File: src/rtl/inst_fetch_unit.sv
// inst_fetch_unit
//   Sequential instruction fetch front end. Issues read requests to a synchronous
//   instruction ROM, buffers each returned word with its PC in a DEPTH-entry FIFO,
//   and presents the FIFO head to decode over a valid/ready handshake.
//   A redirect loads a new (step-aligned) PC and flushes the FIFO and any in-flight
//   response. A stall (fetch_en=0) holds the PC while the FIFO keeps draining.
//
// Ports
//   clk            in   clock, all state updates on posedge
//   rst            in   synchronous active-low reset
//   fetch_en       in   allow new ROM requests
//   redirect_valid in   load redirect_pc and flush
//   redirect_pc    in   new PC (low bits below the step size are ignored)
//   rom_en         out  ROM read request this cycle
//   rom_addr       out  ROM read address (current PC)
//   rom_data       in   ROM word, valid one cycle after rom_en
//   inst_valid     out  FIFO head valid
//   inst_ready     in   decode accepts head
//   inst           out  head instruction word (0 when empty)
//   inst_pc        out  head PC (0 when empty)
//   pc_next        out  current PC + PC_STEP, wrapping
module inst_fetch_unit #(
  parameter int unsigned       ADDR_W   = 32,
  parameter int unsigned       DATA_W   = 32,
  parameter logic [ADDR_W-1:0] RESET_PC = '0,
  parameter int unsigned       PC_STEP  = 4,
  parameter int unsigned       DEPTH    = 4
) (
  input  logic              clk,
  input  logic              rst,
  input  logic              fetch_en,
  input  logic              redirect_valid,
  input  logic [ADDR_W-1:0] redirect_pc,
  output logic              rom_en,
  output logic [ADDR_W-1:0] rom_addr,
  input  logic [DATA_W-1:0] rom_data,
  output logic              inst_valid,
  input  logic              inst_ready,
  output logic [DATA_W-1:0] inst,
  output logic [ADDR_W-1:0] inst_pc,
  output logic [ADDR_W-1:0] pc_next
);

  localparam int unsigned       PtrW      = (DEPTH > 1) ? $clog2(DEPTH) : 1;
  localparam int unsigned       CntW      = $clog2(DEPTH + 1);
  localparam logic [ADDR_W-1:0] StepVal   = ADDR_W'(PC_STEP);
  localparam logic [ADDR_W-1:0] AlignMask = ~(ADDR_W'(PC_STEP - 1));
  localparam logic [CntW:0]     DepthCmp  = (CntW + 1)'(DEPTH);
  localparam logic [PtrW-1:0]   LastPtr   = PtrW'(DEPTH - 1);

  typedef enum logic [0:0] {StBoot, StRun} state_e;

  state_e            state_q;
  logic [ADDR_W-1:0] pc_q;
  logic [ADDR_W-1:0] issue_pc_q;
  logic              inflight_q;
  logic [CntW-1:0]   count_q;
  logic [PtrW-1:0]   rd_ptr_q;
  logic [PtrW-1:0]   wr_ptr_q;
  logic [DATA_W-1:0] data_mem_q [DEPTH];
  logic [ADDR_W-1:0] pc_mem_q   [DEPTH];

  logic              issue;
  logic              push;
  logic              pop;
  logic              do_redirect;
  logic [CntW:0]     credits_used;

  function automatic logic [PtrW-1:0] ptr_inc(input logic [PtrW-1:0] p);
    return (p == LastPtr) ? '0 : p + PtrW'(1);
  endfunction

  // Credits count registered occupancy plus the outstanding response, so a push
  // can never land on a full FIFO. A same-cycle pop deliberately frees nothing.
  assign credits_used = {1'b0, count_q} + {{CntW{1'b0}}, inflight_q};
  assign do_redirect  = (state_q == StRun) && redirect_valid;

  assign issue = (state_q == StRun) && fetch_en && !redirect_valid && (credits_used < DepthCmp);
  assign push  = inflight_q && !redirect_valid;
  assign pop   = inst_valid && inst_ready;

  assign rom_en     = issue;
  assign rom_addr   = pc_q;
  assign pc_next    = pc_q + StepVal;
  assign inst_valid = (count_q != '0);
  assign inst       = inst_valid ? data_mem_q[rd_ptr_q] : '0;
  assign inst_pc    = inst_valid ? pc_mem_q[rd_ptr_q] : '0;

  always_ff @(posedge clk) begin
    if (!rst) begin
      state_q    <= StBoot;
      pc_q       <= RESET_PC;
      issue_pc_q <= '0;
      inflight_q <= 1'b0;
      count_q    <= '0;
      rd_ptr_q   <= '0;
      wr_ptr_q   <= '0;
    end else begin
      state_q    <= StRun;
      inflight_q <= issue;
      if (issue) begin
        pc_q       <= pc_next;
        issue_pc_q <= pc_q;
      end
      if (do_redirect) begin
        // Flush wins over any same-cycle push or pop.
        pc_q     <= redirect_pc & AlignMask;
        count_q  <= '0;
        rd_ptr_q <= '0;
        wr_ptr_q <= '0;
      end else begin
        if (push) wr_ptr_q <= ptr_inc(wr_ptr_q);
        if (pop)  rd_ptr_q <= ptr_inc(rd_ptr_q);
        unique case ({push, pop})
          2'b10:   count_q <= count_q + CntW'(1);
          2'b01:   count_q <= count_q - CntW'(1);
          default: count_q <= count_q;
        endcase
      end
    end
  end

  // Storage needs no reset: entries are only visible while counted as valid.
  always_ff @(posedge clk) begin
    if (push) begin
      data_mem_q[wr_ptr_q] <= rom_data;
      pc_mem_q[wr_ptr_q]   <= issue_pc_q;
    end
  end

endmodule

File: config.mk
export PLATFORM = ihp-sg13g2
export DESIGN_NAME = inst_fetch_unit
export DESIGN_NICKNAME = d
export VERILOG_FILES = /design/src/rtl/inst_fetch_unit.sv
export SDC_FILE = /design/constraint.sdc
export NUM_CORES = 1
export LEC_CHECK = 0
export BUFFER_PORTS_ARGS = -buffer_cell sg13g2_buf_4
export CAP_MARGIN = 20
export CORE_MARGIN = 20
export CORE_UTILIZATION = 58
export DETAILED_ROUTE_END_ITERATION = 8
export HOLD_SLACK_MARGIN = 0.12
export PLACE_DENSITY_LB_ADDON = 0.1
export SYNTH_ARGS = -nofsm -noshare
export SYNTH_HDL_FRONTEND = slang
export SYNTH_SLANG_ARGS = --single-unit
export TNS_END_PERCENT = 100
File: constraint.sdc
create_clock -name clk -period 1.6 [get_ports clk]
set_clock_uncertainty 0.1 [all_clocks]
set_input_delay 0.24 -clock clk [delete_from_list [all_inputs] [get_ports clk]]
set_output_delay 0.24 -clock clk [all_outputs]
set_load 0.1 [all_outputs]
==> results of run 1 <==
## sequential cells by signal, indices dropped and copies added, names as in the netlist, named ones only
register / count
count_q: 3
data_mem_q: 128
inflight_q: 1
issue_pc_q: 30
pc_mem_q: 120
rd_ptr_q: 2
rom_addr: 30
state_q: 1
wr_ptr_q: 2
## through the flow
stage | cell area (µm²) | setup WS [ps] | util [%] | setup TNS, ps
detailed placement | 33600 | -17.9 | 71.6 | -24.0
global placement | 33600 | -29.3 | 71.6 | -29.3
floorplan | 30300 | -625 | - | -10910
global route | 38800 | -417 | 82.6 | -8780
CTS | 38000 | -300 | 81.0 | -5900
finish | 38800 | -313 | 82.6 | -5750
## synth_stat cells (16+ instances only)
cell type and n:
nor2_1 31, nand4_1 30, mux4_1 62, and2_1 82, o21ai_1 19, mux2_1 251, nand2_1 74, a21oi_1 63
xnor2_1 23, buf_2 21, dfrbpq_1 319, nand3_1 28, a22oi_1 16, buf_1 98
## cell families after synthesis
group / after synthesis / share of synthesized area, %
other: 2 / 0.0525
and+or+nand+nor: 290 / 9.52
AOI/OAI and AO/OA: 100 / 3.42
DFF: 319 / 56.5
xor gates and xnor gates: 35 / 1.84
buffers and inverters: 131 / 3.63
muxes: 313 / 25.0
## what timing repair did
action                                  CTS  global route
gates cloned                              0             0
gates resized for setup                 110           100
hold endpoints to repair                162             0
pin swaps                                26            31
hold buffers                             63             0
endpoints found under the setup margin   90           105
setup buffers                            83            32
## area by class of cell
class / instances / area [µm²] / share of cell area [%]
Sequential cell: 319 / 15700 / 40.4
Clock inverter: 1 / 5.44 / 0.0140
Multi-Input combinational cell: 738 / 11100 / 28.7
Timing Repair Buffer: 506 / 7570 / 19.5
Tie cell: 325 / 2360 / 6.08
Clock buffer: 49 / 2030 / 5.22
Inverter: 8 / 45.4 / 0.117
## worst register-to-register path: stages (launching register included)
cell	delay (ps)
dfrbpq_2	200
buf_2	90
buf_2	70
buf_1	60
buf_2	60
buf_1	60
buf_1	60
buf_1	60
buf_1	80
buf_1	70
buf_1	70
buf_1	70
buf_2	80
buf_1	70
buf_1	70
buf_1	70
buf_1	80
buf_1	70
buf_2	80
nand2_2	60
a21oi_2	70
## layer usage
layer   routed length (µm)  up-vias  track usage [%]
Metal1                   -     5781                -
Metal2               31500     5151             28.5
Metal3               25000      289             17.5
Metal4                1820        4            0.256
Metal5                  27        -                0
## where the power goes
group	switching (µW)	internal, µW	total, µW
Combinational	782	665	1450
Sequential	104	11100	11200
Clock	2220	4040	6250
## worst paths after layout
kind / start / to / slack, ps
worst max-delay path: rom_addr[2] / pc_next[30] / -310
worst min-delay path: redirect_pc[29] / rom_addr[29] / 180
worst max register to register: rom_addr[5] / issue_pc_q[5] / -230
worst min register to register: pc_mem_q[1][18] / pc_mem_q[1][18] / 210
==> results.py, run 1 <==
metrics = {
    "timing": {
        "clock.fmax_mhz": 523,
        "slew_headroom_pct": 88.1,
        "worstMarginPinSlew_ps": 298,
        "hold-worst-slack_ps": 182,
        "setup_viol": 27,
        "drv_fanout": 0,
        "rsz0062_at_grt": "yes",
        "timing.final.crit_share_pct": 120,
        "period_needed_ps": 1910,
        "slew_viol_final": 0,
        "finalWorstSetupSlack_ps": -313,
        "hold_violations": 0,
    },
    "detailed_routing": {
        "wirelength_um": 58400,
        "drc_errors": 0,
        "drt_iter0_markers": 614,
        "first_pass_iters": 5,
        "viasPerCell": 5.77,
        "wl_per_cell_um": 30.0,
        "antenna_left": 0,
        "num_vias": 11225,
    },
    "place": {
        "dp_cells": 1753,
        "gp_congestion": 0.571,
        "port_buffers": 190,
        "dp_hpwl_um": 41200,
    },
    "grt": {
        "grt_pass1_vias": 11961,
        "antenna_found_initial": 0,
        "grt_pass1_wl_um": 88100,
        "grt_max_degree": 9,
        "overflow": 0,
        "track_usage_pct": 11.3,
    },
    "cells_and_area": {
        "final_cell_count_no_fill": 1946,
        "layout-drive-gt1-share_pct": 22.0,
        "antennaDiodeCount": 0,
        "nets": 2016,
        "final_common_cell": "tiehi",
        "area_delta_synth_final_pct": 40.3,
        "num-fill-cells": 1494,
        "final_cell_mix": "tiehi (319), dfrbpq_1 (291), mux2_1 (251), buf_1 (142), buf_4 (130)",
    },
    "clock_network": {
        "root_buffer": "buf_8",
        "cts_tree": "built",
        "cts_htree_levels": 3,
        "clockBufferDepth": 3,
        "insertion_delay_ps": 310,
        "cts.sink_count": 319,
        "path_clk_slew_ps": 30,
        "cts_buffers": 49,
    },
    "power": {
        "leakage_uw": 0.904,
        "p_total_uw": 19000,
        "power_density_nw_per_um2": 488,
        "ir_drop_mv": 7.02,
    },
    "synth": {
        "synth_cell_types": 32,
        "ys_seq_area_share_pct": 56.5,
        "avgSynthCellArea_um2": 23.2,
        "netlist.top_cell.by_area": "dfrbpq_1",
        "netlist_area_um2": 27600,
        "synth_seq_cells": 319,
        "synth_ff_type": "dfrbpq_1",
        "synth_cells": 1190,
        "yosysWarningCount": 1,
        "ys_top_cells_by_area": "dfrbpq_1 (57%), mux2_1 (16%), mux4_1 (8.5%)",
        "yosysTopAreaCellShare_pct": 56.5,
    },
    "hold_path": {
        "min_path_type": "in -> reg",
        "whs_path_depth": 4,
    },
    "critical_path": {
        "cp_common_cell": "nand4_1",
        "arrival_ps": 1570,
        "cp_slowest_cell": "dfrbpq_2",
        "cpLargestDelayFamily": "simple AND/OR/NAND/NOR gates",
        "ff2ff_path_depth": 20,
        "critPathLaunchType": "flop",
        "cp.depth": 7,
        "critPathRequiredTime_ps": 1260,
        "timing.critical_path.buf_inv": 3,
        "crit_fanout": 7,
        "worst-setup-path-type": "reg -> out",
        "critPathCaptureType": "primary output",
        "max_stage_delay_ps": 200,
        "crit_path_cell_trace": "nand4_1, buf_2, nor4_2, buf_4, nand4_1, xnor2_1, buf_8",
    },
    "run": {
        "cap_violations": 0,
    },
    "floorplan": {
        "tapCellCount": 0,
        "die_area_um2": 66700,
        "ios": 199,
        "fp.dieW_um": 258,
        "core_area_um2": 47000,
        "die_h_um": 258,
        "placementRows": 57,
        "start_util_pct": 58.9,
    },
    "status": {
        "violations": "negative setup slack",
        "status": "finished, violations left",
    },
}
Note: power is estimated with default switching activity, not from simulation.
==> run 2: changes to the inputs <==
--- a/config.mk
+++ b/config.mk
@@ -5,6 +5,7 @@
 export SDC_FILE = /design/constraint.sdc
 export NUM_CORES = 1
 export LEC_CHECK = 0
+export ABC_AREA = 1
 export BUFFER_PORTS_ARGS = -buffer_cell sg13g2_buf_4
 export CAP_MARGIN = 20
 export CORE_MARGIN = 20
==> results.py, run 2 <==
metrics = {
    "status": {
        "status": "finished, violations left",
        "violations": "negative setup slack",
    },
    "detailed_routing": {
        "drt_iter0_markers": 1149,
        "viasPerCell": 5.95,
        "wl_per_cell_um": 27.5,
        "num_vias": 15411,
        "first_pass_iters": 5,
        "drc_errors": 0,
        "wirelength_um": 71300,
        "antenna_left": 0,
    },
    "synth": {
        "synth_seq_cells": 319,
        "synthTopCellsByCount": "o21ai_1 (352), dfrbpq_1 (319), nand2_1 (294)",
        "synth.most_common_cell": "o21ai_1",
        "ys_top_cells_by_area": "dfrbpq_1 (57%), o21ai_1 (12%), nand2_1 (7.8%)",
        "yosysWarningCount": 1,
        "synth_ff_type": "dfrbpq_1",
        "avgSynthCellArea_um2": 15.7,
        "synth_cells": 1744,
        "netlist.top_cell.by_area": "dfrbpq_1",
        "synth_cell_types": 26,
        "netlist_area_um2": 27500,
        "yosysTopAreaCellShare_pct": 56.9,
        "ys_seq_area_share_pct": 56.9,
    },
    "power": {
        "leakage_uw": 0.751,
        "power_density_nw_per_um2": 582,
        "p_total_uw": 23800,
        "ir_drop_mv": 11.4,
    },
    "cells_and_area": {
        "num-fill-cells": 1277,
        "layout-drive-gt1-share_pct": 21.4,
        "top_regs": "data_mem_q: 128 flops, pc_mem_q: 120 flops",
        "final_common_cell": "o21ai_1",
        "final_cell_mix": "o21ai_1 (352), tiehi (319), dfrbpq_1 (311), nand2_1 (276), buf_1 (223)",
        "area_delta_synth_final_pct": 49.1,
        "largest_reg_flops": 128,
        "post-route-util_pct": 89.0,
        "regMostFlops": "data_mem_q",
        "antennaDiodeCount": 0,
        "nets": 2662,
    },
    "grt": {
        "grtUsagemetal2_pct": 32.5,
        "grt_util_metal4_pct": 0.552,
        "use_metal3_pct": 17.8,
        "overflow": 0,
        "top_usage_layer": "Metal2",
        "grt_pass1_vias": 14445,
        "antenna_found_initial": 0,
        "grt_pass1_wl_um": 98100,
        "track_usage_pct": 12.3,
        "grt_max_degree": 9,
    },
    "place": {
        "dp_slack_ps": -770,
        "dp_hpwl_um": 43300,
        "gp_congestion": 0.599,
        "port_buffers": 190,
    },
    "clock_network": {
        "clockBufferDepth": 3,
        "cts.sink_count": 319,
        "cts_htree_levels": 3,
        "path_clk_slew_ps": 30,
        "cts_tree": "built",
        "insertion_delay_ps": 310,
        "root_buffer": "buf_8",
        "cts_buffers": 49,
    },
    "critical_path": {
        "worst-setup-path-type": "reg -> out",
        "critPathLaunchType": "flop",
        "critPathRequiredTime_ps": 1260,
        "critPathCaptureType": "primary output",
        "arrival_ps": 2690,
        "crit_fanout": 3,
    },
    "timing": {
        "hold_violations": 0,
        "clock.fmax_mhz": 330,
        "period_needed_ps": 3030,
        "slew_viol_final": 0,
        "worstMarginPinSlew_ps": 288,
        "slew_headroom_pct": 88.5,
        "timing.final.crit_share_pct": 189,
        "finalWorstSetupSlack_ps": -1430,
        "drv_fanout": 0,
        "setup_viol": 51,
        "rsz0062_at_grt": "yes",
    },
    "floorplan": {
        "core_area_um2": 46000,
        "die_area_um2": 66400,
        "tapCellCount": 0,
        "ios": 199,
        "placementRows": 56,
        "start_util_pct": 59.7,
        "die_h_um": 258,
        "fp.dieW_um": 258,
    },
    "run": {
        "cap_violations": 0,
    },
    "hold_path": {
        "min_path_type": "reg -> reg",
    },
}
## run 2: cell count changes after synthesis, moves of 14 or more
cell	previous run	this run
nor2_1	31	17
inv_1	8	156
nand4_1	30	6
nand2b_1	5	125
nand3_1	28	73
buf_2	21	0
a21oi_1	63	185
nand2_1	74	294
mux4_1	62	0
o21ai_1	19	352
buf_1	98	129
mux2_1	251	0
and2_1	82	3
## run 2: power breakdown
group | switching, µW | total, µW | internal, µW
combinational | 3500 | 5960 | 2450
sequential | 155 | 11600 | 11400
clock | 2280 | 6310 | 4040
total | 5930 | 23800 | 17900
## run 2: cell type report
type | instances | area (µm²) | area share [%]
Sequential cell | 319 | 15600 | 38.2
Multi-Input combinational cell | 1128 | 10700 | 26.0
Timing Repair Buffer | 613 | 9380 | 22.9
Tie cell | 325 | 2360 | 5.76
Clock buffer | 49 | 2030 | 4.95
Inverter | 157 | 882 | 2.15
Clock inverter | 1 | 5.44 | 0.0133
## run 2: cells by family after synthesis
logic type                count (synthesis)  share of synthesized area (%)
AOI/OAI and AO/OA                       567                           19.0
xor gates and xnor gates                 16                          0.846
buffers and inverters                   295                           7.10
DFF                                     319                           56.9
other                                     2                         0.0529
and+or+nand+nor                         545                           16.1
## run 2: critical path, stage by stage, from the launching register on
cell	delay, ps
dfrbpq_2	190
nand2_2	60
nor3_2	100
nand4_1	170
nor3_2	130
nand4_1	200
nor3_2	130
nand4_1	200
nor3_2	140
nand4_1	230
nor3_2	220
buf_2	140
buf_2	80
nand4_1	150
nand2_2	90
buf_8	120
## run 2: through the flow
step           cells  setup TNS (ps)  area, µm²  hold WS [ps]
2_1_floorplan   2067          -46160      30200           166
3_3_place_gp    2414          -11980      34300           174
3_5_place_dp    2414          -14740      34300           179
4_1_cts         2578          -29190      38900           164
5_1_grt         2592          -44640      40900           169
6_report        2592          -34360      40900           186
## run 2: worst paths after layout
check	start	to	slack (ps)	cells after the start
worst max register to register	rom_addr[3]	rom_addr[31]	-1050	17
worst min-delay path	data_mem_q[1][5]	data_mem_q[1][5]	190	2
worst min register to register	data_mem_q[1][5]	data_mem_q[1][5]	190	2
worst max-delay path	rom_addr[3]	pc_next[31]	-1430	15
## run 2: per-layer routing
metal	vias up	wire [µm]
Metal4	2	5210
Metal1	7388	-
Metal3	775	27900
Metal5	-	12
Metal2	7246	38200
## run 2: timing repair
| action | CTS | global route |
|---|---|---|
| hold buffers | 63 | 0 |
| endpoints found under the setup margin | 102 | 112 |
| endpoints found under the hold margin | 162 | 0 |
| pin swaps | 31 | 99 |
| setup buffers | 65 | 104 |
| resized for setup | 161 | 245 |
==> run 3: changes to the inputs <==
--- a/config.mk
+++ b/config.mk
@@ -11,6 +11,7 @@
 export CORE_MARGIN = 20
 export CORE_UTILIZATION = 58
 export DETAILED_ROUTE_END_ITERATION = 8
+export GPL_TIMING_DRIVEN = 0
 export HOLD_SLACK_MARGIN = 0.12
 export PLACE_DENSITY_LB_ADDON = 0.1
 export SYNTH_ARGS = -nofsm -noshare
==> results.py, run 3 (same netlist as run 2, synthesis figures left out) <==
metrics = {
    "cells_and_area": {
        "nets": 2677,
        "top_regs": "data_mem_q: 128 flops, pc_mem_q: 120 flops",
        "largest_reg_flops": 128,
        "final_common_cell": "o21ai_1",
        "regMostFlops": "data_mem_q",
        "post-route-util_pct": 90.7,
        "layout-drive-gt1-share_pct": 21.9,
        "final_cell_count_no_fill": 2607,
        "final_cell_mix": "o21ai_1 (352), tiehi (319), dfrbpq_1 (312), nand2_1 (280), buf_1 (192)",
        "antennaDiodeCount": 0,
        "num-fill-cells": 1093,
        "area_delta_synth_final_pct": 52.0,
    },
    "clock_network": {
        "clockBufferDepth": 3,
        "cts_buffers": 49,
        "cts_htree_levels": 3,
        "path_clk_slew_ps": 30,
        "cts.sink_count": 319,
        "insertion_delay_ps": 310,
        "root_buffer": "buf_8",
        "cts_tree": "built",
    },
    "status": {
        "status": "finished, violations left",
        "violations": "negative setup slack",
    },
    "grt": {
        "grtUsagemetal2_pct": 41.0,
        "grt_util_metal4_pct": 2.07,
        "track_usage_pct": 15.7,
        "top_usage_layer": "Metal2",
        "grt_max_degree": 9,
        "grt_pass1_wl_um": 120000,
        "use_metal3_pct": 22.0,
        "antenna_found_initial": 0,
        "grt_pass1_vias": 15717,
        "overflow": 0,
    },
    "detailed_routing": {
        "metal4_length_um": 16200,
        "antenna_left": 0,
        "drc_errors": 0,
        "metal3WireLength_um": 36200,
        "wirelength_um": 97500,
        "viasPerCell": 6.81,
        "drt-metal2-wl_um": 44700,
        "wl_per_cell_um": 37.4,
        "first_pass_iters": 5,
        "num_vias": 17760,
        "drt_iter0_markers": 2180,
    },
    "floorplan": {
        "tapCellCount": 0,
        "die_area_um2": 66400,
        "ios": 199,
        "core_area_um2": 46000,
        "fp.dieW_um": 258,
        "placementRows": 56,
        "die_h_um": 258,
        "start_util_pct": 59.7,
    },
    "critical_path": {
        "rrSetupSlack_ps": -1550,
        "critPathCaptureType": "primary output",
        "r2r_start": "rom_addr[3]",
        "arrival_ps": 2830,
        "ff2ff_path_depth": 25,
        "timing.critical_path.buf_inv": 6,
        "critPathLaunchType": "flop",
        "worst-setup-path-type": "reg -> out",
        "reg2reg_to": "rom_addr[30]",
        "cpLargestDelayFamily": "simple AND/OR/NAND/NOR gates",
        "max_stage_delay_ps": 260,
        "crit_path_cell_trace": "nand2_2, nor3_2, nand4_1, nor3_2, nand4_1, nor3_2, nand4_1, buf_4, nor3_2, nand4_1, buf_4, buf_1, buf_2, inv_2, nand3_1, xnor2_1, buf_8",
        "cp_slowest_cell": "nand4_1",
        "critPathRequiredTime_ps": 1260,
        "crit_fanout": 3,
    },
    "timing": {
        "hold_violations": 0,
        "setup_viol": 125,
        "worstMarginPinSlew_ps": 293,
        "tns_ps": -53550,
        "finalWorstSetupSlack_ps": -1570,
        "slew_headroom_pct": 88.3,
        "timing.final.crit_share_pct": 198,
        "rsz0062_at_grt": "yes",
        "slew_viol_final": 0,
        "drv_fanout": 0,
        "clock.fmax_mhz": 316,
        "period_needed_ps": 3170,
    },
    "place": {
        "gp_congestion": 0.592,
        "dp_hpwl_um": 51200,
        "port_buffers": 190,
        "dp_cells": 2375,
    },
    "hold_path": {
        "min_to": "pc_mem_q[1][7]",
        "whs_path_depth": 2,
        "hp-start": "pc_mem_q[1][7]",
        "min_path_type": "reg -> reg",
    },
    "power": {
        "ir_drop_mv": 14.8,
        "leakage_uw": 0.757,
        "power_density_nw_per_um2": 592,
    },
    "run": {
        "cap_violations": 0,
    },
}
## run 3: changes by cell type in the layout (fill, tap and decap cells not counted), moves of 7 or more
cell     delta
buf_1      -31
a21oi_1    +26
a21oi_2    -26
buf_4      +25
buf_16     +18
buf_2       +7
## run 3: worst register-to-register path, stage delays in order, from the launching register on
cell      delay [ps]
dfrbpq_2         190
nand2_2           70
nor3_2           100
nand4_1          200
nor3_2           170
nand4_1          260
nor3_2           170
nand4_1          180
buf_4            140
nor3_2           100
nand4_1          140
buf_4            110
nor3_2            90
buf_2            110
nand4_1          110
buf_2            110
buf_2             70
buf_1             60
buf_2             70
buf_1             70
buf_1             70
buf_1             70
buf_1             80
buf_1             80
nand3_1           50
nand2_1           60
## run 3: worst max-delay path by stage
| stage | startpoint | endpoint | slack (ps) | cells after the start |
|---|---|---|---|---|
| 2_1_floorplan | rom_addr[3] | rom_addr[28] | -1670 | 15 |
| 3_3_place_gp | rom_addr[3] | pc_next[30] | -1460 | 16 |
| 3_5_place_dp | rom_addr[3] | pc_next[30] | -1510 | 16 |
| 4_1_cts | rom_addr[2] | pc_next[30] | -1230 | 16 |
| 5_1_grt | rom_addr[3] | pc_next[26] | -1730 | 17 |
| 6_report | rom_addr[3] | pc_next[26] | -1570 | 17 |
## run 3: where the power goes
group	total, µW	internal [µW]	switching (µW)
Combinational	6640	2780	3860
Clock	6470	4040	2430
Sequential	11600	11400	206
## run 3: final cells by class
type	instances	area (µm²)	share of cell area (%)
Buffer	133	1790	4.29
Clock buffer	49	2030	4.86
Clock inverter	1	5.44	0.0130
Inverter	157	905	2.17
Multi-Input combinational cell	1128	10500	25.2
Sequential cell	319	15600	37.5
Tie cell	325	2360	5.65
Timing Repair Buffer	495	8500	20.4
## run 3: timing repair
action                     CTS  global route
hold buffers                64             0
setup endpoints to repair  344           302
pin swaps                  111            97
setup buffers               95            73
hold endpoints to repair   160             0
gates resized for setup    379           180
## run 3: metal layers
| metal | part of all wire (%) | vias to the layer above |
|---|---|---|
| Metal5 | 0.28 | - |
| Metal4 | 17 | 55 |
| Metal3 | 37 | 1829 |
| Metal2 | 46 | 8441 |
| Metal1 | - | 7435 |
## run 3: through the flow
| stage | cell area [µm²] | worst slack, ps | hold slack, ps | total power [µW] |
|---|---|---|---|---|
| 6_report | 41700 | -1570 | 189 | 24700 |
| 5_1_grt | 41700 | -1730 | 185 | 25100 |
| 4_1_cts | 40400 | -1230 | 164 | 23600 |
| 3_5_place_dp | 33800 | -1510 | 179 | 15900 |
| 3_3_place_gp | 32900 | -1460 | 174 | 15700 |
| 2_1_floorplan | 30200 | -1670 | 166 | 14600 |
